**src/rtl/hero_pkg.sv**
```systemverilog
// Shared definitions for the hero movement / wall collision logic.
// Provides the default wall count, the "no hit" index code, the width of the
// one-hot select bus shared with the collision mux, and the scan FSM states.
package hero_pkg;

  localparam int          N_WALLS_DEF = 12;
  localparam int          SEL_W_DEF   = 16;
  localparam logic [3:0]  NO_HIT      = 4'hF;

  typedef enum logic [1:0] {
    IDLE = 2'd0,
    SCAN = 2'd1,
    DONE = 2'd2
  } scan_state_t;

endpackage

```
**src/rtl/wall_prio_enc.sv**
```systemverilog
// Lowest-set-bit encoder for the per-wall hit mask.
// Ports:
//   mask_i  - N_WALLS-bit hit mask, bit i set when wall i was hit
//   idx_o   - index of the lowest set bit, NO_HIT when the mask is zero
//   valid_o - high when at least one bit of the mask is set
module wall_prio_enc
  import hero_pkg::*;
#(
  parameter int N_WALLS = N_WALLS_DEF
) (
  input  logic [N_WALLS-1:0] mask_i,
  output logic [3:0]         idx_o,
  output logic               valid_o
);

  // Walk from the top slot down so the lowest set bit is the last one to
  // write the index; an empty mask leaves the NO_HIT default in place.
  always_comb begin
    idx_o   = NO_HIT;
    valid_o = 1'b0;
    for (int i = N_WALLS - 1; i >= 0; i--) begin
      if (mask_i[i]) begin
        idx_o   = 4'(i);
        valid_o = 1'b1;
      end
    end
  end

endmodule

```
**src/rtl/wall_scan_ctrl.sv**
```systemverilog
// Per-frame sequencer for the hero's wall-collision mux.
// On each accepted frame tick it walks a one-hot select across the wall slots,
// one slot per clock, records the returned collision bit for each slot and
// then commits a hit mask, a lowest-hit index and a movement permit.
// Ports:
//   clk        - system clock, rising edge
//   rst_n      - asynchronous active-low reset
//   frame_tick - one-cycle frame start pulse
//   coll       - collision bit from the mux for the current select
//   active     - one-hot wall select to the mux, zero when not scanning
//   busy       - scan in progress (SCAN or DONE)
//   done       - one-cycle pulse in the commit cycle
//   hit        - any wall hit in the last completed scan
//   hit_mask   - per-wall hit bits of the last completed scan
//   hit_idx    - lowest hit wall of the last scan, NO_HIT when none
//   move_ok    - hero may move: last scan clean and no scan running
//   overrun    - sticky flag, a frame tick arrived while busy
module wall_scan_ctrl
  import hero_pkg::*;
#(
  parameter int N_WALLS = N_WALLS_DEF,
  parameter int SEL_W   = SEL_W_DEF
) (
  input  logic               clk,
  input  logic               rst_n,
  input  logic               frame_tick,
  input  logic               coll,
  output logic [SEL_W-1:0]   active,
  output logic               busy,
  output logic               done,
  output logic               hit,
  output logic [N_WALLS-1:0] hit_mask,
  output logic [3:0]         hit_idx,
  output logic               move_ok,
  output logic               overrun
);

  localparam logic [3:0] LAST_IDX = 4'(N_WALLS - 1);

  scan_state_t        stateQ, stateD;
  logic [3:0]         idxQ, idxD;
  logic [SEL_W-1:0]   activeQ, activeD;
  logic [N_WALLS-1:0] workQ, workD;
  logic [N_WALLS-1:0] hitMaskQ, hitMaskD;
  logic               hitQ, hitD;
  logic [3:0]         hitIdxQ, hitIdxD;
  logic               moveOkQ, moveOkD;
  logic               overrunQ, overrunD;
  logic [3:0]         encIdx;
  logic               encValid;

  wall_prio_enc #(
    .N_WALLS (N_WALLS)
  ) u_prio_enc (
    .mask_i  (workQ),
    .idx_o   (encIdx),
    .valid_o (encValid)
  );

  // State and result registers. Reset drops any partial scan and restores
  // the "no hit, no movement" results so the hero stays put until the first
  // full scan has been committed.
  always_ff @(posedge clk or negedge rst_n) begin
    if (!rst_n) begin
      stateQ   <= IDLE;
      idxQ     <= 4'd0;
      activeQ  <= '0;
      workQ    <= '0;
      hitMaskQ <= '0;
      hitQ     <= 1'b0;
      hitIdxQ  <= NO_HIT;
      moveOkQ  <= 1'b0;
      overrunQ <= 1'b0;
    end else begin
      stateQ   <= stateD;
      idxQ     <= idxD;
      activeQ  <= activeD;
      workQ    <= workD;
      hitMaskQ <= hitMaskD;
      hitQ     <= hitD;
      hitIdxQ  <= hitIdxD;
      moveOkQ  <= moveOkD;
      overrunQ <= overrunD;
    end
  end

  // Next-state logic. IDLE arms the walk on a frame tick and withdraws the
  // movement permit; SCAN stores one collision bit per cycle and shifts the
  // select; DONE latches the results so they hold until the next commit.
  // Ticks that arrive while a scan is running never restart it.
  always_comb begin
    stateD   = stateQ;
    idxD     = idxQ;
    activeD  = activeQ;
    workD    = workQ;
    hitMaskD = hitMaskQ;
    hitD     = hitQ;
    hitIdxD  = hitIdxQ;
    moveOkD  = moveOkQ;
    overrunD = overrunQ | (frame_tick & (stateQ != IDLE));

    case (stateQ)
      IDLE: begin
        if (frame_tick) begin
          stateD  = SCAN;
          activeD = SEL_W'(1);
          idxD    = 4'd0;
          workD   = '0;
          moveOkD = 1'b0;
        end
      end
      SCAN: begin
        workD[idxQ] = coll;
        if (idxQ == LAST_IDX) begin
          stateD  = DONE;
          activeD = '0;
        end else begin
          activeD = activeQ << 1;
          idxD    = idxQ + 4'd1;
        end
      end
      DONE: begin
        stateD   = IDLE;
        hitMaskD = workQ;
        hitD     = encValid;
        hitIdxD  = encIdx;
        moveOkD  = ~encValid;
      end
      default: begin
        stateD  = IDLE;
        activeD = '0;
      end
    endcase
  end

  // Outputs. During the commit cycle the fresh results are shown straight
  // from the work mask so they are visible alongside the done pulse; the
  // registered copies take over from the following cycle. move_ok stays low
  // through DONE because it only comes from its register.
  always_comb begin
    active   = activeQ;
    busy     = (stateQ != IDLE);
    done     = (stateQ == DONE);
    hit_mask = done ? workQ    : hitMaskQ;
    hit      = done ? encValid : hitQ;
    hit_idx  = done ? encIdx   : hitIdxQ;
    move_ok  = moveOkQ;
    overrun  = overrunQ;
  end

endmodule

```
**config.mk**
```make
export PLATFORM = ihp-sg13g2
export DESIGN_NAME = wall_scan_ctrl
export DESIGN_NICKNAME = d
export VERILOG_FILES = /design/src/rtl/hero_pkg.sv /design/src/rtl/wall_prio_enc.sv /design/src/rtl/wall_scan_ctrl.sv
export SDC_FILE = /design/constraint.sdc
export NUM_CORES = 1
export LEC_CHECK = 0
export ABC_CLOCK_PERIOD_IN_PS = 2100
export BUFFER_PORTS_ARGS = -buffer_cell sg13g2_buf_2
export CAP_MARGIN = 0
export CORE_ASPECT_RATIO = 1.75
export CORE_MARGIN = 20
export CORE_UTILIZATION = 50
export DETAILED_ROUTE_END_ITERATION = 16
export GPL_ROUTABILITY_DRIVEN = 0
export PLACE_DENSITY = 0.74
export SETUP_SLACK_MARGIN = 0.4
export SYNTH_ARGS = -nofsm -noshare
export SYNTH_HDL_FRONTEND = slang
export SYNTH_SLANG_ARGS = --single-unit
export TNS_END_PERCENT = 10
```
**constraint.sdc**
```tcl
create_clock -name clk -period 2.1 [get_ports clk]
set_input_delay 0.315 -clock clk [delete_from_list [all_inputs] [get_ports clk]]
set_output_delay 0.315 -clock clk [all_outputs]
set_load 0.01 [all_outputs]
```
**ihp-sg13g2_excerpts/config.mk**
```make
# From ihp-sg13g2/config.mk (excerpt)
# The design's config.mk overrides what is set with ?=.
export DONT_USE_CELLS += \
sg13g2_lgcp_1 \
sg13g2_sighold \
sg13g2_slgcp_1 \
sg13g2_dfrbp_2
export IO_PLACER_V ?= Metal2
export IO_PLACER_H ?= Metal3
export MIN_ROUTING_LAYER    ?= Metal2
export MAX_ROUTING_LAYER    ?= Metal5
```
**ihp-sg13g2_excerpts/tech.lef**
```lef
# From ihp-sg13g2/lef/sg13g2_tech.lef (excerpt)
LAYER Metal2
  TYPE ROUTING ;
  DIRECTION VERTICAL ;
  PITCH 0.48 ;
  WIDTH 0.20 ;
END Metal2
LAYER Metal3
  TYPE ROUTING ;
  DIRECTION HORIZONTAL ;
  PITCH 0.42 ;
  WIDTH 0.20 ;
END Metal3
LAYER Metal4
  TYPE ROUTING ;
  DIRECTION VERTICAL ;
  PITCH 0.48 ;
  WIDTH 0.20 ;
END Metal4
LAYER Metal5
  TYPE ROUTING ;
  DIRECTION HORIZONTAL ;
  PITCH 0.42 ;
  WIDTH 0.20 ;
END Metal5
# From ihp-sg13g2/lef/sg13g2_stdcell.lef (excerpt)
SITE CoreSite
  CLASS CORE ;
  SIZE 0.48 BY 3.78 ;
END CoreSite
```
**ihp-sg13g2_excerpts/setRC.tcl**
```tcl
# From ihp-sg13g2/setRC.tcl (excerpt)
# kohm/um and pF/um, for estimates until the routed wires are extracted.
set_layer_rc -layer Metal2 -resistance 2.53519E-03 -capacitance 1.69121E-04
set_layer_rc -layer Metal3 -resistance 1.54329E-03 -capacitance 1.82832E-04
set_layer_rc -layer Metal4 -resistance 6.31424E-04 -capacitance 1.66454E-04
set_layer_rc -layer Metal5 -resistance 6.84051E-04 -capacitance 8.57431E-05
set_wire_rc -signal -resistance 2.07259E-03 -capacitance 1.73072E-04
set_wire_rc -clock -resistance 2.48603E-03 -capacitance 1.44812E-04
```
**ihp-sg13g2_excerpts/cells.lib**
```liberty
/* An excerpt, not the whole library; the values are those that the flow read. It holds, for a
   selection of cell families, the type with the most total area after synthesis (run 1). It also
   covers part of the worst setup path after layout (run 1). Delay tables are given for some arcs of
   that path. Everything else is left out. */
/* ihp-sg13g2/lib/sg13g2_stdcell_typ_1p20V_25C.lib */
library (sg13g2_stdcell_typ_1p20V_25C) {
  delay_model : table_lookup;
  capacitive_load_unit (1,pf);
  leakage_power_unit : "1pW";
  time_unit : "1ns";
  voltage_unit : "1V";
  input_threshold_pct_fall : 50;
  input_threshold_pct_rise : 50;
  nom_temperature : 25;
  nom_voltage : 1.2;
  output_threshold_pct_fall : 50;
  output_threshold_pct_rise : 50;
  slew_lower_threshold_pct_fall : 20;
  slew_lower_threshold_pct_rise : 20;
  slew_upper_threshold_pct_fall : 80;
  slew_upper_threshold_pct_rise : 80;
  operating_conditions (sg13g2_stdcell_typ_1p20V_25C) {
    process : 1;
    temperature : 25;
    voltage : 1.2;
  }
  lu_table_template (TIMING_DELAY_7x7ds1) {
    variable_1 : input_net_transition;
    variable_2 : total_output_net_capacitance;
  }
  cell (sg13g2_a22oi_1) {
    area : 10.8486;
    cell_leakage_power : 138.865;
    pin (Y) {
      direction : "output";
      function : "!((A1*A2)+(B1*B2))";
    }
    pin (A1) {
      direction : "input";
      capacitance : 0.00310361;
      rise_capacitance : 0.00308057;
      fall_capacitance : 0.00312665;
    }
    pin (A2) {
      direction : "input";
      capacitance : 0.00309569;
      rise_capacitance : 0.00314706;
      fall_capacitance : 0.00304433;
    }
    pin (B1) {
      direction : "input";
      capacitance : 0.00303787;
      rise_capacitance : 0.00317505;
      fall_capacitance : 0.0029007;
    }
    pin (B2) {
      direction : "input";
      capacitance : 0.00301539;
      rise_capacitance : 0.00307879;
      fall_capacitance : 0.002952;
    }
  }
  cell (sg13g2_dfrbpq_1) {
    area : 48.9888;
    cell_leakage_power : 510.516;
    pin (Q) {
      direction : "output";
      function : "IQ";
      timing () {
        related_pin : "CLK";
        timing_sense : non_unate;
        timing_type : rising_edge;
        cell_rise (TIMING_DELAY_7x7ds1) {
          index_1 ("0.0186, 0.0966, 0.174, 0.3294, 0.6408, 1.263, 2.5074");
          index_2 ("0.001, 0.0234, 0.039, 0.0648, 0.108, 0.18, 0.3");
          values ( \
            "0.156312, 0.221556, 0.264872, 0.336742, 0.456284, 0.655461, 0.98727", \
            "0.193883, 0.259702, 0.303134, 0.374646, 0.494267, 0.693571, 1.02603", \
            "0.219552, 0.28525, 0.328671, 0.400172, 0.519756, 0.718981, 1.05283", \
            "0.258003, 0.323679, 0.367198, 0.438686, 0.558207, 0.75734, 1.0894", \
            "0.313349, 0.378983, 0.422406, 0.494019, 0.613563, 0.812697, 1.14462", \
            "0.389671, 0.455303, 0.498808, 0.570266, 0.689911, 0.889149, 1.22102", \
            "0.492522, 0.55849, 0.601935, 0.673454, 0.793027, 0.992345, 1.32417" \
          );
        }
      }
    }
    pin (CLK) {
      direction : "input";
      capacitance : 0.00276968;
      rise_capacitance : 0.00296935;
      fall_capacitance : 0.00253673;
    }
    pin (D) {
      direction : "input";
      capacitance : 0.00141962;
      rise_capacitance : 0.00140953;
      fall_capacitance : 0.00142972;
    }
    pin (RESET_B) {
      direction : "input";
      capacitance : 0.00508666;
      rise_capacitance : 0.00509659;
      fall_capacitance : 0.00507838;
    }
    ff (IQ,IQN) {
      clear : "RESET_B'";
      clocked_on : "CLK";
      next_state : "D";
    }
  }
  cell (sg13g2_inv_1) {
    area : 5.4432;
    cell_leakage_power : 63.0032;
    pin (Y) {
      direction : "output";
      function : "!(A)";
    }
    pin (A) {
      direction : "input";
      capacitance : 0.00286745;
      rise_capacitance : 0.0029192;
      fall_capacitance : 0.00281571;
    }
  }
  cell (sg13g2_mux2_1) {
    area : 18.144;
    cell_leakage_power : 246.339;
    pin (X) {
      direction : "output";
      function : "(!S*A0)+(S*A1)";
    }
    pin (A0) {
      direction : "input";
      capacitance : 0.00278055;
      rise_capacitance : 0.00282301;
      fall_capacitance : 0.00273808;
    }
    pin (A1) {
      direction : "input";
      capacitance : 0.00288461;
      rise_capacitance : 0.0029269;
      fall_capacitance : 0.00284232;
    }
    pin (S) {
      direction : "input";
      capacitance : 0.00505031;
      rise_capacitance : 0.00509659;
      fall_capacitance : 0.00500403;
    }
  }
  cell (sg13g2_nand2_1) {
    area : 7.2576;
    cell_leakage_power : 81.2456;
    pin (Y) {
      direction : "output";
      function : "!(A*B)";
    }
    pin (A) {
      direction : "input";
      capacitance : 0.00288593;
      rise_capacitance : 0.00292764;
      fall_capacitance : 0.00284422;
    }
    pin (B) {
      direction : "input";
      capacitance : 0.00297812;
      rise_capacitance : 0.00309603;
      fall_capacitance : 0.0028602;
    }
  }
  cell (sg13g2_nand2b_2) {
    area : 14.5152;
    pin (Y) {
      direction : "output";
      function : "!(!A_N*B)";
      timing () {
        related_pin : "B";
        timing_sense : negative_unate;
        timing_type : combinational;
        cell_fall (TIMING_DELAY_7x7ds1) {
          index_1 ("0.0186, 0.0966, 0.174, 0.3294, 0.6408, 1.263, 2.5074");
          index_2 ("0.001, 0.0468, 0.078, 0.1296, 0.216, 0.36, 0.6");
          values ( \
            "0.0274965, 0.129096, 0.195818, 0.305778, 0.489816, 0.795967, 1.30659", \
            "0.0485484, 0.170376, 0.237851, 0.348011, 0.532262, 0.838785, 1.34963", \
            "0.0602434, 0.206255, 0.277839, 0.389677, 0.573805, 0.880281, 1.39175", \
            "0.0761152, 0.262702, 0.346226, 0.467526, 0.655995, 0.963397, 1.47363", \
            "0.099079, 0.347005, 0.453088, 0.598841, 0.810331, 1.13004, 1.64208", \
            "0.131598, 0.468002, 0.607383, 0.796731, 1.05601, 1.42521, 1.97253", \
            "0.178514, 0.631787, 0.824381, 1.07649, 1.41881, 1.88333, 2.53376" \
          );
        }
      }
    }
    pin (A_N) {
      direction : "input";
      capacitance : 0.00219968;
      rise_capacitance : 0.00223209;
      fall_capacitance : 0.00216728;
    }
    pin (B) {
      direction : "input";
      capacitance : 0.00561566;
      rise_capacitance : 0.00570838;
      fall_capacitance : 0.00552294;
    }
  }
  cell (sg13g2_nor3_1) {
    area : 9.072;
    pin (Y) {
      direction : "output";
      function : "!(A+B+C)";
      timing () {
        related_pin : "A";
        timing_sense : negative_unate;
        timing_type : combinational;
        cell_rise (TIMING_DELAY_7x7ds1) {
          index_1 ("0.0186, 0.0966, 0.174, 0.3294, 0.6408, 1.263, 2.5074");
          index_2 ("0.001, 0.0234, 0.039, 0.0648, 0.108, 0.18, 0.3");
          values ( \
            "0.0767666, 0.275602, 0.412142, 0.637529, 1.01487, 1.64369, 2.69153", \
            "0.10234, 0.302984, 0.439952, 0.666129, 1.04405, 1.67329, 2.72087", \
            "0.117871, 0.324683, 0.461865, 0.68812, 1.06613, 1.6956, 2.74491", \
            "0.138629, 0.36402, 0.503558, 0.730314, 1.10864, 1.73853, 2.78774", \
            "0.162883, 0.429912, 0.579687, 0.813857, 1.19485, 1.82446, 2.87327", \
            "0.189889, 0.530382, 0.701577, 0.958264, 1.3575, 1.99605, 3.04455", \
            "0.23146, 0.67351, 0.885641, 1.18532, 1.63072, 2.31122, 3.38852" \
          );
        }
      }
    }
    pin (A) {
      direction : "input";
      capacitance : 0.00301098;
      rise_capacitance : 0.00297013;
      fall_capacitance : 0.00305182;
    }
    pin (B) {
      direction : "input";
      capacitance : 0.00302226;
      rise_capacitance : 0.00301265;
      fall_capacitance : 0.00303188;
    }
    pin (C) {
      direction : "input";
      capacitance : 0.00289876;
      rise_capacitance : 0.00297618;
      fall_capacitance : 0.00282134;
    }
  }
}
```
======== Word level (Yosys, flattened, before mapping) ========
Cells that the tools add are included.
word-level totals
  register bits ........................... 53
  input port bits ......................... 4
  output and inout port bits .............. 37
  logic and storage cells ................. 75
cells by class
  add/subtract/negate cells ............... 1
  $lt $le $gt $ge ......................... 2
  equal/unequal tests ..................... 6
  multiplexer cells ....................... 43
  bitwise operators ....................... 4
  reduce and logical (&&, ||, !) cells .... 10
operators with widths
  operator                                                               number
  16-bit case mux with 3 select lines                                    1
  4-bit two-way mux                                                      11
  16-bit two-way mux                                                     2
  12-bit two-way mux                                                     2
  12-bit case mux with 2 select lines                                    1
  1-bit two-way mux                                                      15
  12-bit bitwise mux                                                     1
  3-bit two-way mux                                                      4
  4-bit case mux with 2 select lines                                     1
  2-bit AND reduction                                                    4
  2-bit inequality test, second input constant                           3
  2-bit nonzero test                                                     3
  4-bit by 5-bit < comparator with 1-bit output, second input constant   1
  4-bit by 1-bit adder with 4-bit output, second input constant          1
  1-bit demux with 4-bit select                                          1
  4-bit equality test, second input constant                             1
  4-bit by 1-bit >= comparator with 1-bit output, second input constant  1
  2-bit two-way mux                                                      2
  2-bit case mux with 2 select lines                                     1
  3-bit AND reduction                                                    1
  2-bit by 1-bit equality test with 1-bit output, second input constant  1
  2-bit equality test, second input constant                             1
  2-bit zero test                                                        1
  1-bit inverter                                                         2
  other kinds (4)                                                        4

======== Logic depth before layout (Yosys ltp) ========
Gate-level depths: netlist (run 1).
  depth after elaboration ................. 14
  mapped depth ............................ 6
  depth with buffers taken out ............ 4

======== Hierarchy ========
Synthesis (run 1) repeated with hierarchy kept, for this count alone.
unflattened totals
  cells, all modules ...................... 265
  area total of the unflattened synthesis .. 4690.2 µm²
by module, submodules not included
  module          times used  cells an instance  area an instance (µm²)  seq. area each (µm²)
  wall_scan_ctrl  1           243                4461.6                  2596.4
  wall_prio_enc   1           22                 228.6                   0.0

======== Least setup slack after synthesis (run 1) ========
OpenSTA, ideal clock, no wires.
  path kind ............................... register -> output
  start ................................... register stateQ[0]
  end ..................................... output hit_idx[1]
  arrival time ............................ 0.717 ns
  required time ........................... 1.785 ns
  slack ................................... 1.068 ns
  stages on the path, launching flop included .. 6
  path buffers ............................ 2
  cells stage by stage .................... dfrbpq_1 > buf_8 > nand2b_2 > buf_4 > nor3_2 > a21o_1
on the way
  word-level cells in the longest chain between the ends .. 2
RTL lines
  what                      line                   text
  start: declaration        wall_scan_ctrl.sv:40   scan_state_t stateQ, stateD;
  start signal: assignment  wall_scan_ctrl.sv:75   stateQ <= stateD;
  2-bit equality test       wall_scan_ctrl.sv:143  done = (stateQ == DONE);
  4-bit two-way mux         --
  end: declaration          wall_scan_ctrl.sv:33   output logic [3:0] hit_idx,
Every way passes these cells.

======== Worst setup path in the final report (run 1) ========
  start ................................... register stateQ[1]
  end ..................................... output hit_idx[2]
The elaborated chain is that of the path after synthesis.

======== Use of the excerpt's cells after synthesis (run 1) ========
cells by type
  cell type         number  area (µm²)
  dfrbpq_1          53      2596.4
  mux2_1            23      417.3
  a22oi_1           18      195.3
  inv_1             29      157.9
  nand2_1           21      152.4
  nor3_1            4       36.3
  nand2b_2          2       29.0
  other types (20)  73      753.0
  total             223     4337.6

======== Worst setup path after layout (run 1), arc by arc ========
With extracted wires. A load is pins plus wire; the timer also models wire resistance, so a delay can differ from the table's value at that load.
start of the path
  path kind ............................... register -> output
  clock arrival at the launching flip-flop .. 0.2408 ns
arc by arc
  cell type  arc       edges         wire delay to the input (ns)  input transition (ns)  load (pF)  cell delay (ns)  arrival at the output (ns)
  dfrbpq_1   CLK -> Q  rise -> rise  0.0000                        0.0527                 0.0396     0.2829           0.5238
  nand2b_2   B -> Y    rise -> fall  0.0002                        0.1654                 0.0305     0.1509           0.6749
  buf_1      A -> X    fall -> fall  0.0003                        0.1257                 0.0382     0.1828           0.8580
  nor3_1     A -> Y    fall -> rise  0.0002                        0.1238                 0.0044     0.1388           0.9970
  o21ai_1    B1 -> Y   rise -> fall  0.0000                        0.0976                 0.0063     0.0786           1.0756
  nand2b_1   B -> Y    fall -> rise  0.0000                        0.0892                 0.0032     0.0578           1.1334
  buf_2      A -> X    rise -> rise  0.0000                        0.0415                 0.0126     0.0848           1.2182
end of the path
  arrival time ............................ 1.2184 ns
  required time ........................... 1.7850 ns
  slack ................................... 0.5666 ns

==> results of run 1 <==
[sequential cells by signal, summed over array words and instances (netlist names)]
name and flops:
hitQ 1, idxQ 4, hitMaskQ 12, stateQ 2, hitIdxQ 4, active 16, overrun 1, move_ok 1
workQ 12
[worst max-delay path: stages, from the launching register on]
cell	delay (ps)
dfrbpq_1	280
nand2b_2	150
buf_1	180
nor3_1	140
o21ai_1	80
nand2b_1	60
buf_2	80
[where the power goes]
| part | switching (mW) | total (mW) | internal (mW) |
|---|---|---|---|
| combinational | 0.453 | 0.845 | 0.392 |
| sequential | 0.161 | 1.98 | 1.82 |
| clock | 0.217 | 0.379 | 0.162 |
[layer usage]
metal,global-route usage [%],vias to the layer above,part of all wire (%)
Metal5,0,-,0.092
Metal3,7.67,47,38
Metal4,0,2,5.1
Metal1,-,911,-
Metal2,17.9,815,57
[layout make-up]
type	count	area, sq um
Clock inverter	3	16.3
Inverter	29	158
Clock buffer	9	131
Sequential cell	53	2600
Multi-Input combinational cell	133	1480
Fill cell	441	3350
Timing Repair Buffer	57	490
[cell families (layout without fill, tap and decap cells)]
kind of cell	after synthesis	in the layout
simple gates	70	70
flops	53	53
compound gates	40	40
buf+inv	37	98
mux	23	23
[cell usage after synthesis]
| master | n | area [sq um] |
|---|---|---|
| nand2b_2 | 2 | 29.0 |
| buf_4 | 2 | 29.0 |
| buf_1 | 2 | 14.5 |
| or2_1 | 2 | 18.1 |
| nor2b_2 | 1 | 12.7 |
| nand2b_1 | 3 | 27.2 |
| a21oi_2 | 2 | 29.0 |
| nor2b_1 | 4 | 36.3 |
| nor2_1 | 9 | 65.3 |
| nor2_2 | 2 | 21.8 |
| a21o_1 | 3 | 38.1 |
| nor3_2 | 3 | 49.0 |
| buf_2 | 2 | 18.1 |
| dfrbpq_1 | 53 | 2600 |
| a22oi_1 | 18 | 195 |
| mux2_1 | 23 | 417 |
| nand3_1 | 3 | 27.2 |
| and2_1 | 13 | 118 |
| inv_1 | 29 | 158 |
| o21ai_1 | 13 | 118 |
| a21oi_1 | 4 | 36.3 |
| nor3_1 | 4 | 36.3 |
| nor4_2 | 1 | 21.8 |
| or4_1 | 1 | 14.5 |
| buf_8 | 2 | 47.2 |
| nand2_1 | 21 | 152 |
| nor4_1 | 1 | 10.9 |
[per-stage QoR]
stage / setup slack (ps) / power, mW / hold slack (ps)
6_report: 567 / 3.20 / 279
5_1_grt: 468 / 3.35 / 269
4_1_cts: 567 / 3.23 / 277
3_5_place_dp: 843 / 2.85 / 288
3_3_place_gp: 879 / 2.84 / 272
2_1_floorplan: 1070 / 2.55 / 276
[worst max-delay path by stage]
| stage | from | slack [ps] | endpoint | cells past startpoint |
|---|---|---|---|---|
| after floorplan | stateQ[0] | 1070 | hit_idx[1] | 5 |
| after global placement | stateQ[1] | 880 | hit_idx[2] | 6 |
| after detailed placement | stateQ[1] | 840 | hit_idx[2] | 6 |
| after CTS | stateQ[1] | 570 | hit_idx[2] | 6 |
| after global routing | stateQ[1] | 470 | hit_idx[2] | 6 |
| final | stateQ[1] | 570 | hit_idx[2] | 6 |
==> flow_summary.ini, run 1 <==
[final_layout]
drive_gt1_share_pct = 21.8
final_common_cell = dfrbpq_1
layout.cell_area.non_filler_sq_um = 4870
layout.nets = 287
final_util_pct = 59.3
synthToLayoutAreaGrowth_pct = 12.2
antenna_cells = 0
layout.cells.most_common_list = dfrbpq_1 (53), buf_2 (42), inv_1 (32), mux2_1 (23), nand2_1 (21)
number_of_standard_cells_in_the_layout_taps_in_and_fillers_out = 284

[die]
rows = 31
design.core.area_sq_um = 8210
boundaryPins = 41
dieWidth_microns = 110
initial_standard_cell_utilization_of_the_core_pct = 52.8
die_ht_microns = 163
tap-cell-count = 0
die-area_sq_um = 18000

[synthesis]
largest_family_of_logic_cells_by_synthesized_area = simple AND/OR/NAND/NOR gates
syn_inst = 223
mux_share_of_post_synthesis_cell_area_pct = 9.62
synth_compound_gate_area_share_pct = 9.61
synthesis.area_per_instance_sq_um = 19.5
synthSimpleGateAreaFrac_pct = 14.8
synth_cell_type_count = 27
yosys_register_bits = 53
post_synth_xor_area_fraction_pct = 0
syn_area_sq_um = 4340
synth.yosys.warnings = 1
seq_area_frac_synth_pct = 59.9
total_nets_after_synthesis = 227

[sta]
worst_slew_margin_rel_pct = 87.4
setup_viol = 0
maxSlewViolCount = 0
fanout_violations = 0
final-hold-violation-count = 0
fmax_ghz = 0.652
fin_setup_tns_ps = 0
period_needed_ps = 1530
final.period_utilization_pct = 73.0
timing.clock.skew_ps = 6.55
grt_setup_unrepaired = no
tightestPinTransition_ps = 316

[placed_design]
io_buffer_count = 40
dpl.hpwl_microns = 5910
place_inst = 272
post_dp_cell_area_sq_um = 4720

[setup_path]
cp.arrival_ps = 1220
timing.critical_path.required_ps = 1780
ff2ff_path_depth = 7
worst-path-max-fanout = 8
path_class = reg -> out
worst-r2r-setup-slack_ps = 830
worst_setup_start_kind = flop
worst_r2r_endpoint = active[9]
critPathCaptureType = output port
r2r_start = stateQ[0]

[cts]
cts_max_path_buffers = 2
cts_tree = built
cts_resized = 0
cts-buffers-inserted = 9
ctsHoldBuffers = 0
cts_max_level = 3
clock_latency_ps = 240
cts_root_buf = buf_4
path_clk_slew_ps = 50
cts_post_setup_buffers_inserted = 0
clock-sinks = 53

[global_routing]
grt.overflow.total = 0
grt_pass1_wl_microns = 11500
vias_in_the_first_global_route = 1709
grt_max_degree = 9
antenna_found_initial = 0
global_route.usage.total_pct = 6.02

[pwr]
power.leakage_nw = 232
power_density_nw_per_um2 = 658
largest_vdd_supply_drop_mv = 5.18

[run]
cap_violations = 0

[routing]
routed-via-count = 1775
length_of_routed_metal3_wiring_microns = 2920
drt_pre_antenna_iters = 4
antenna_left = 0
dr_wl_metal4_microns = 386
detail_route.wirelength.metal2_microns = 4320
totalWireLength_microns = 7630
first_iter_violations = 128
remaining_drc_errors = 0
avgViaCountPerCell = 6.25
wire_per_inst_microns = 26.9

[hold_path]
holdCritPathClass = in -> async

[status]
status = finished, final reports clean
Note: power is estimated with default switching activity, not from simulation.
==> run 2, diff against run 1 <==
--- a/config.mk
+++ b/config.mk
@@ -5,7 +5,7 @@
 export SDC_FILE = /design/constraint.sdc
 export NUM_CORES = 1
 export LEC_CHECK = 0
-export ABC_CLOCK_PERIOD_IN_PS = 2100
+export ABC_CLOCK_PERIOD_IN_PS = 1600
 export BUFFER_PORTS_ARGS = -buffer_cell sg13g2_buf_2
 export CAP_MARGIN = 0
 export CORE_ASPECT_RATIO = 1.75
==> constraint.sdc (replaced) <==
create_clock -name clk -period 1.6 [get_ports clk]
set_input_delay 0.24 -clock clk [delete_from_list [all_inputs] [get_ports clk]]
set_output_delay 0.24 -clock clk [all_outputs]
set_load 0.01 [all_outputs]
==> flow_summary.ini, run 2 (synthesized netlist as in run 1, its figures left out) <==
[final_layout]
layout.cell_area.non_filler_sq_um = 5010
drive_gt1_share_pct = 25.3
layout.cells.most_common_list = dfrbpq_1 (48), buf_2 (44), inv_1 (31), mux2_1 (23), nand2_1 (21)
largest_reg_flops = 16
antenna_cells = 0
final_common_cell = dfrbpq_1
layout.nets = 296
synthToLayoutAreaGrowth_pct = 15.6
final_util_pct = 61.0

[cts]
clock_latency_ps = 240
clock-sinks = 53
cts-buffers-inserted = 9
cts_tree = built
cts_max_level = 3
path_clk_slew_ps = 50
ctsHoldBuffers = 0
cts_max_path_buffers = 2
cts_root_buf = buf_4

[routing]
antenna_left = 0
detail_route.wirelength.metal2_microns = 4640
length_of_routed_metal3_wiring_microns = 2890
dr_wl_metal4_microns = 376
drt_pre_antenna_iters = 4
remaining_drc_errors = 0
routed-via-count = 1831
wire_per_inst_microns = 27.0
avgViaCountPerCell = 6.25
first_iter_violations = 111
totalWireLength_microns = 7910

[die]
initial_standard_cell_utilization_of_the_core_pct = 52.8
tap-cell-count = 0
die_ht_microns = 163
dieWidth_microns = 110
die-area_sq_um = 18000
boundaryPins = 41
rows = 31
design.core.area_sq_um = 8210

[sta]
worst_slew_margin_rel_pct = 88.1
fmax_ghz = 0.760
maxSlewViolCount = 0
grt_setup_unrepaired = yes
fanout_violations = 0
final.period_utilization_pct = 82.2
period_needed_ps = 1320
setup_viol = 0
final-hold-violation-count = 0
tightestPinTransition_ps = 299
timing.clock.skew_ps = 4.97
setup_slack_ps = 285
fin_setup_tns_ps = 0

[placed_design]
placement.setup.worst_slack_ps = 355
post_dp_cell_area_sq_um = 4720
io_buffer_count = 40
dpl.hpwl_microns = 5960

[global_routing]
groute.layer.metal4.usage_pct = 0
globalRoutemetal2Util_pct = 19.4
global_route.usage.total_pct = 6.39
grt_most_used_layer = Metal2
globalRoutemetal3Util_pct = 7.83
vias_in_the_first_global_route = 1770
grt_pass1_wl_microns = 12100
antenna_found_initial = 0
grt.overflow.total = 0
grt_max_degree = 9

[pwr]
power.leakage_nw = 225
power_density_nw_per_um2 = 848
fin_total_pwr_mw = 4.25
largest_vdd_supply_drop_mv = 6.52

[hold_path]
holdCritPathClass = in -> reg

[setup_path]
critPathCaptureType = output port
worst-path-max-fanout = 8
path_class = reg -> out
worst_setup_start_kind = flop
cp.arrival_ps = 1080
timing.critical_path.required_ps = 1360

[status]
status = finished, final reports clean

[run]
cap_violations = 0
## run 2: cell types whose count changed in the layout (fill, tap and decap cells not counted), sizes merged
| cell | delta |
|---|---|
| buf | +9 |
## run 2: final timing paths
kind,to,slack (ps),cells after the start,from
max,hit,280,5,stateQ[0]
min,workQ[3],220,2,coll
max reg2reg,workQ[6],440,6,stateQ[0]
min reg2reg,overrun,290,1,overrun
max in group asynchronous,hitMaskQ[1],880,3,rst_n
min in group asynchronous,active[12],250,1,rst_n
## run 2: per-stage QoR
step / hold slack [ps] / cells
global placement: 274 / 272
CTS: 209 / 290
finish: 219 / 293
floorplan: 276 / 223
detailed placement: 275 / 272
global route: 200 / 293
## run 2: power breakdown
part	switching, mW	total (mW)	internal, mW
Sequential	0.213	2.61	2.39
Combinational	0.617	1.15	0.536
Clock	0.279	0.492	0.213
Total	1.11	4.25	3.14
## run 2: what timing repair did
action | CTS | global route
setup endpoints to repair | 23 | 33
gates resized for setup | 14 | 3
setup buffers | 6 | 3
gates cloned | 0 | 0
pin swaps | 2 | 1
## run 2: metal layers
| layer | vias to the layer above | share of wire, % |
|---|---|---|
| Metal1 | 926 | - |
| Metal3 | 47 | 37 |
| Metal2 | 858 | 59 |
| Metal4 | 0 | 4.8 |
| Metal5 | - | 0 |
## run 2: critical path, cell delays in order, from the launching register on
cell and delay (ps):
dfrbpq_2 200, nand2b_2 120, buf_8 100, nor4_2 200
a22oi_1 110, buf_2 110
## run 2: area by class of cell
type / instances / area, sq um
Inverter: 29 / 160
Multi-Input combinational cell: 133 / 1480
Timing Repair Buffer: 66 / 621
Sequential cell: 53 / 2610
Clock buffer: 9 / 131
Fill cell: 439 / 3200
Clock inverter: 3 / 16.3
==> run 3, diff against run 2 <==
--- a/config.mk
+++ b/config.mk
@@ -5,7 +5,7 @@
 export SDC_FILE = /design/constraint.sdc
 export NUM_CORES = 1
 export LEC_CHECK = 0
-export ABC_CLOCK_PERIOD_IN_PS = 1600
+export ABC_CLOCK_PERIOD_IN_PS = 1100
 export BUFFER_PORTS_ARGS = -buffer_cell sg13g2_buf_2
 export CAP_MARGIN = 0
 export CORE_ASPECT_RATIO = 1.75
@@ -13,7 +13,7 @@
 export CORE_UTILIZATION = 50
 export DETAILED_ROUTE_END_ITERATION = 16
 export GPL_ROUTABILITY_DRIVEN = 0
-export PLACE_DENSITY = 0.74
+export PLACE_DENSITY = 0.77
 export SETUP_SLACK_MARGIN = 0.4
 export SYNTH_ARGS = -nofsm -noshare
 export SYNTH_HDL_FRONTEND = slang
==> constraint.sdc (replaced) <==
create_clock -name clk -period 1.1 [get_ports clk]
set_input_delay 0.165 -clock clk [delete_from_list [all_inputs] [get_ports clk]]
set_output_delay 0.165 -clock clk [all_outputs]
set_load 0.01 [all_outputs]
==> flow_summary.ini, run 3 (synthesized netlist as in run 1, its figures left out) <==
[final_layout]
drive_gt1_share_pct = 36.0
antenna_cells = 0
layout.cells.most_common_list = buf_2 (35), inv_1 (30), dfrbpq_1 (29), buf_1 (27), dfrbpq_2 (24)
footprint_of_the_multi_input_gates_sq_um = 1510
final_common_cell = buf_2
final_util_pct = 67.5
layout.nets = 317
largest_reg_flops = 16
fillCellCount = 367
final-seq-area_sq_um = 2640
synthToLayoutAreaGrowth_pct = 27.9

[cts]
cts-buffers-inserted = 9
cts_max_level = 3
cts_tree = built
ctsHoldBuffers = 0
clock_latency_ps = 240
path_clk_slew_ps = 50
cts_root_buf = buf_4
cts_max_path_buffers = 2
clock-sinks = 53

[routing]
remaining_drc_errors = 0
totalWireLength_microns = 8200
wire_per_inst_microns = 26.1
routed-via-count = 1900
first_iter_violations = 91
antenna_left = 0
avgViaCountPerCell = 6.05
drt_pre_antenna_iters = 4

[hold_path]
hold_sp = coll
hold_path_depth = 3
holdCritPathClass = in -> reg
hold-path-endpoint = workQ[11]

[setup_path]
critPathCaptureType = output port
worst_r2r_endpoint = hitIdxQ[0]
critical_path.startpoint = stateQ[0]
worst-r2r-setup-slack_ps = -80
cp.buffers_inverters = 3
crit_path_max_incr_delay_ps = 190
cpLargestDelayFamily = buffers and inverters
r2r_start = workQ[2]
cp_num_cells = 5
worst_setup_start_kind = flop
ff2ff_path_depth = 10
timing.critical_path.required_ps = 940
timing.critical_path.mode_cell = buf_8
critical_path.cell_chain = nand2b_2 > buf_8 > buf_8 > mux2_1 > buf_2
slowest_stage = dfrbpq_2
worst-path-max-fanout = 7
path_class = reg -> out
cp.arrival_ps = 1020

[sta]
setup_viol = 17
hold_slack_ps = 130
tightestPinTransition_ps = 224
maxSlewViolCount = 0
timing.clock.skew_ps = 5.13
worst_slew_margin_rel_pct = 91.1
period_needed_ps = 1190
grt_setup_unrepaired = yes
final-hold-violation-count = 0
fanout_violations = 0
final.period_utilization_pct = 108
setup_slack_ps = -87.4
fmax_ghz = 0.842

[die]
die-area_sq_um = 18000
design.core.area_sq_um = 8210
dieWidth_microns = 110
boundaryPins = 41
tap-cell-count = 0
initial_standard_cell_utilization_of_the_core_pct = 52.8
rows = 31
die_ht_microns = 163

[pwr]
netSwitchingPower_mw = 1.71
power.leakage_nw = 216
power_density_nw_per_um2 = 1210
largest_vdd_supply_drop_mv = 13.2
pwr-share-clk_pct = 10.7
power.sequential.fraction_pct = 57.4
fin_total_pwr_mw = 6.69
gate_power_share_pct = 32.0
cell_internal_pwr_mw = 4.98
fraction_of_power_spent_switching_nets_pct = 25.5

[global_routing]
global_route.usage.total_pct = 6.50
grt_pass1_wl_microns = 12200
grt.overflow.total = 0
grt_max_degree = 9
vias_in_the_first_global_route = 1826
antenna_found_initial = 0

[placed_design]
io_buffer_count = 40
dpl.hpwl_microns = 6070

[status]
violations = setup timing
status = complete, but fails checks

[run]
cap_violations = 0
-- run 3: area by class of cell --
cell class / instances / area share (%)
clock buffers: 9 / 2.36
clock inverters: 3 / 0.294
inverters: 29 / 2.91
multi-input cells: 133 / 27.3
flip-flops and latches: 53 / 47.6
repair buffers: 87 / 19.6
-- run 3: power by group through the flow --
stage	sequential (mW)	combinational, mW	clock (mW)
6_report	3.84	2.14	0.714
4_1_cts	3.82	2.04	0.726
5_1_grt	3.88	2.33	0.792
3_5_place_dp	3.79	1.72	0
2_1_floorplan	3.75	1.11	0
3_3_place_gp	3.78	1.69	0
-- run 3: metrics by stage --
| step | instances | cell area (sq um) | TNS, ps | setup slack, ps |
|---|---|---|---|---|
| final | 314 | 5550 | -940 | -87.4 |
| after global routing | 314 | 5550 | -2210 | -170 |
| after CTS | 301 | 5380 | -839 | -91.8 |
| after detailed placement | 284 | 4850 | 0 | 56.2 |
| after global placement | 284 | 4850 | 0 | 75.0 |
| after floorplan | 223 | 4350 | 0 | 221 |
-- run 3: worst reg2reg max path, stage by stage (launching register included) --
cell	delay, ps
dfrbpq_2	200
or2_1	160
nor2_2	80
nand3_1	140
buf_1	110
buf_1	70
buf_1	60
buf_1	60
buf_1	60
buf_1	70
and2_1	60
-- run 3: how the worst max path moves through the flow --
stage / to / slack [ps]
detailed placement: workQ[9] / 60
global route: hit / -170
floorplan: hit_idx[1] / 220
finish: hit_mask[3] / -90
global placement: workQ[9] / 70
CTS: hit / -90
-- run 3: timing repair --
item	in CTS	in global routing
gates resized for setup	56	12
pin swaps	15	12
setup buffers	5	13
endpoints found under the setup margin	88	90
endpoints found under the hold margin	0	0
-- run 3: metal layers --
metal	routed length (microns)	part of all wire, %	vias up	GRT usage (%)
Metal1	-	-	973	-
Metal2	5020	61	882	19.7
Metal3	2870	35	45	7.99
Metal4	304	3.7	0	0
Metal5	0	0	-	0
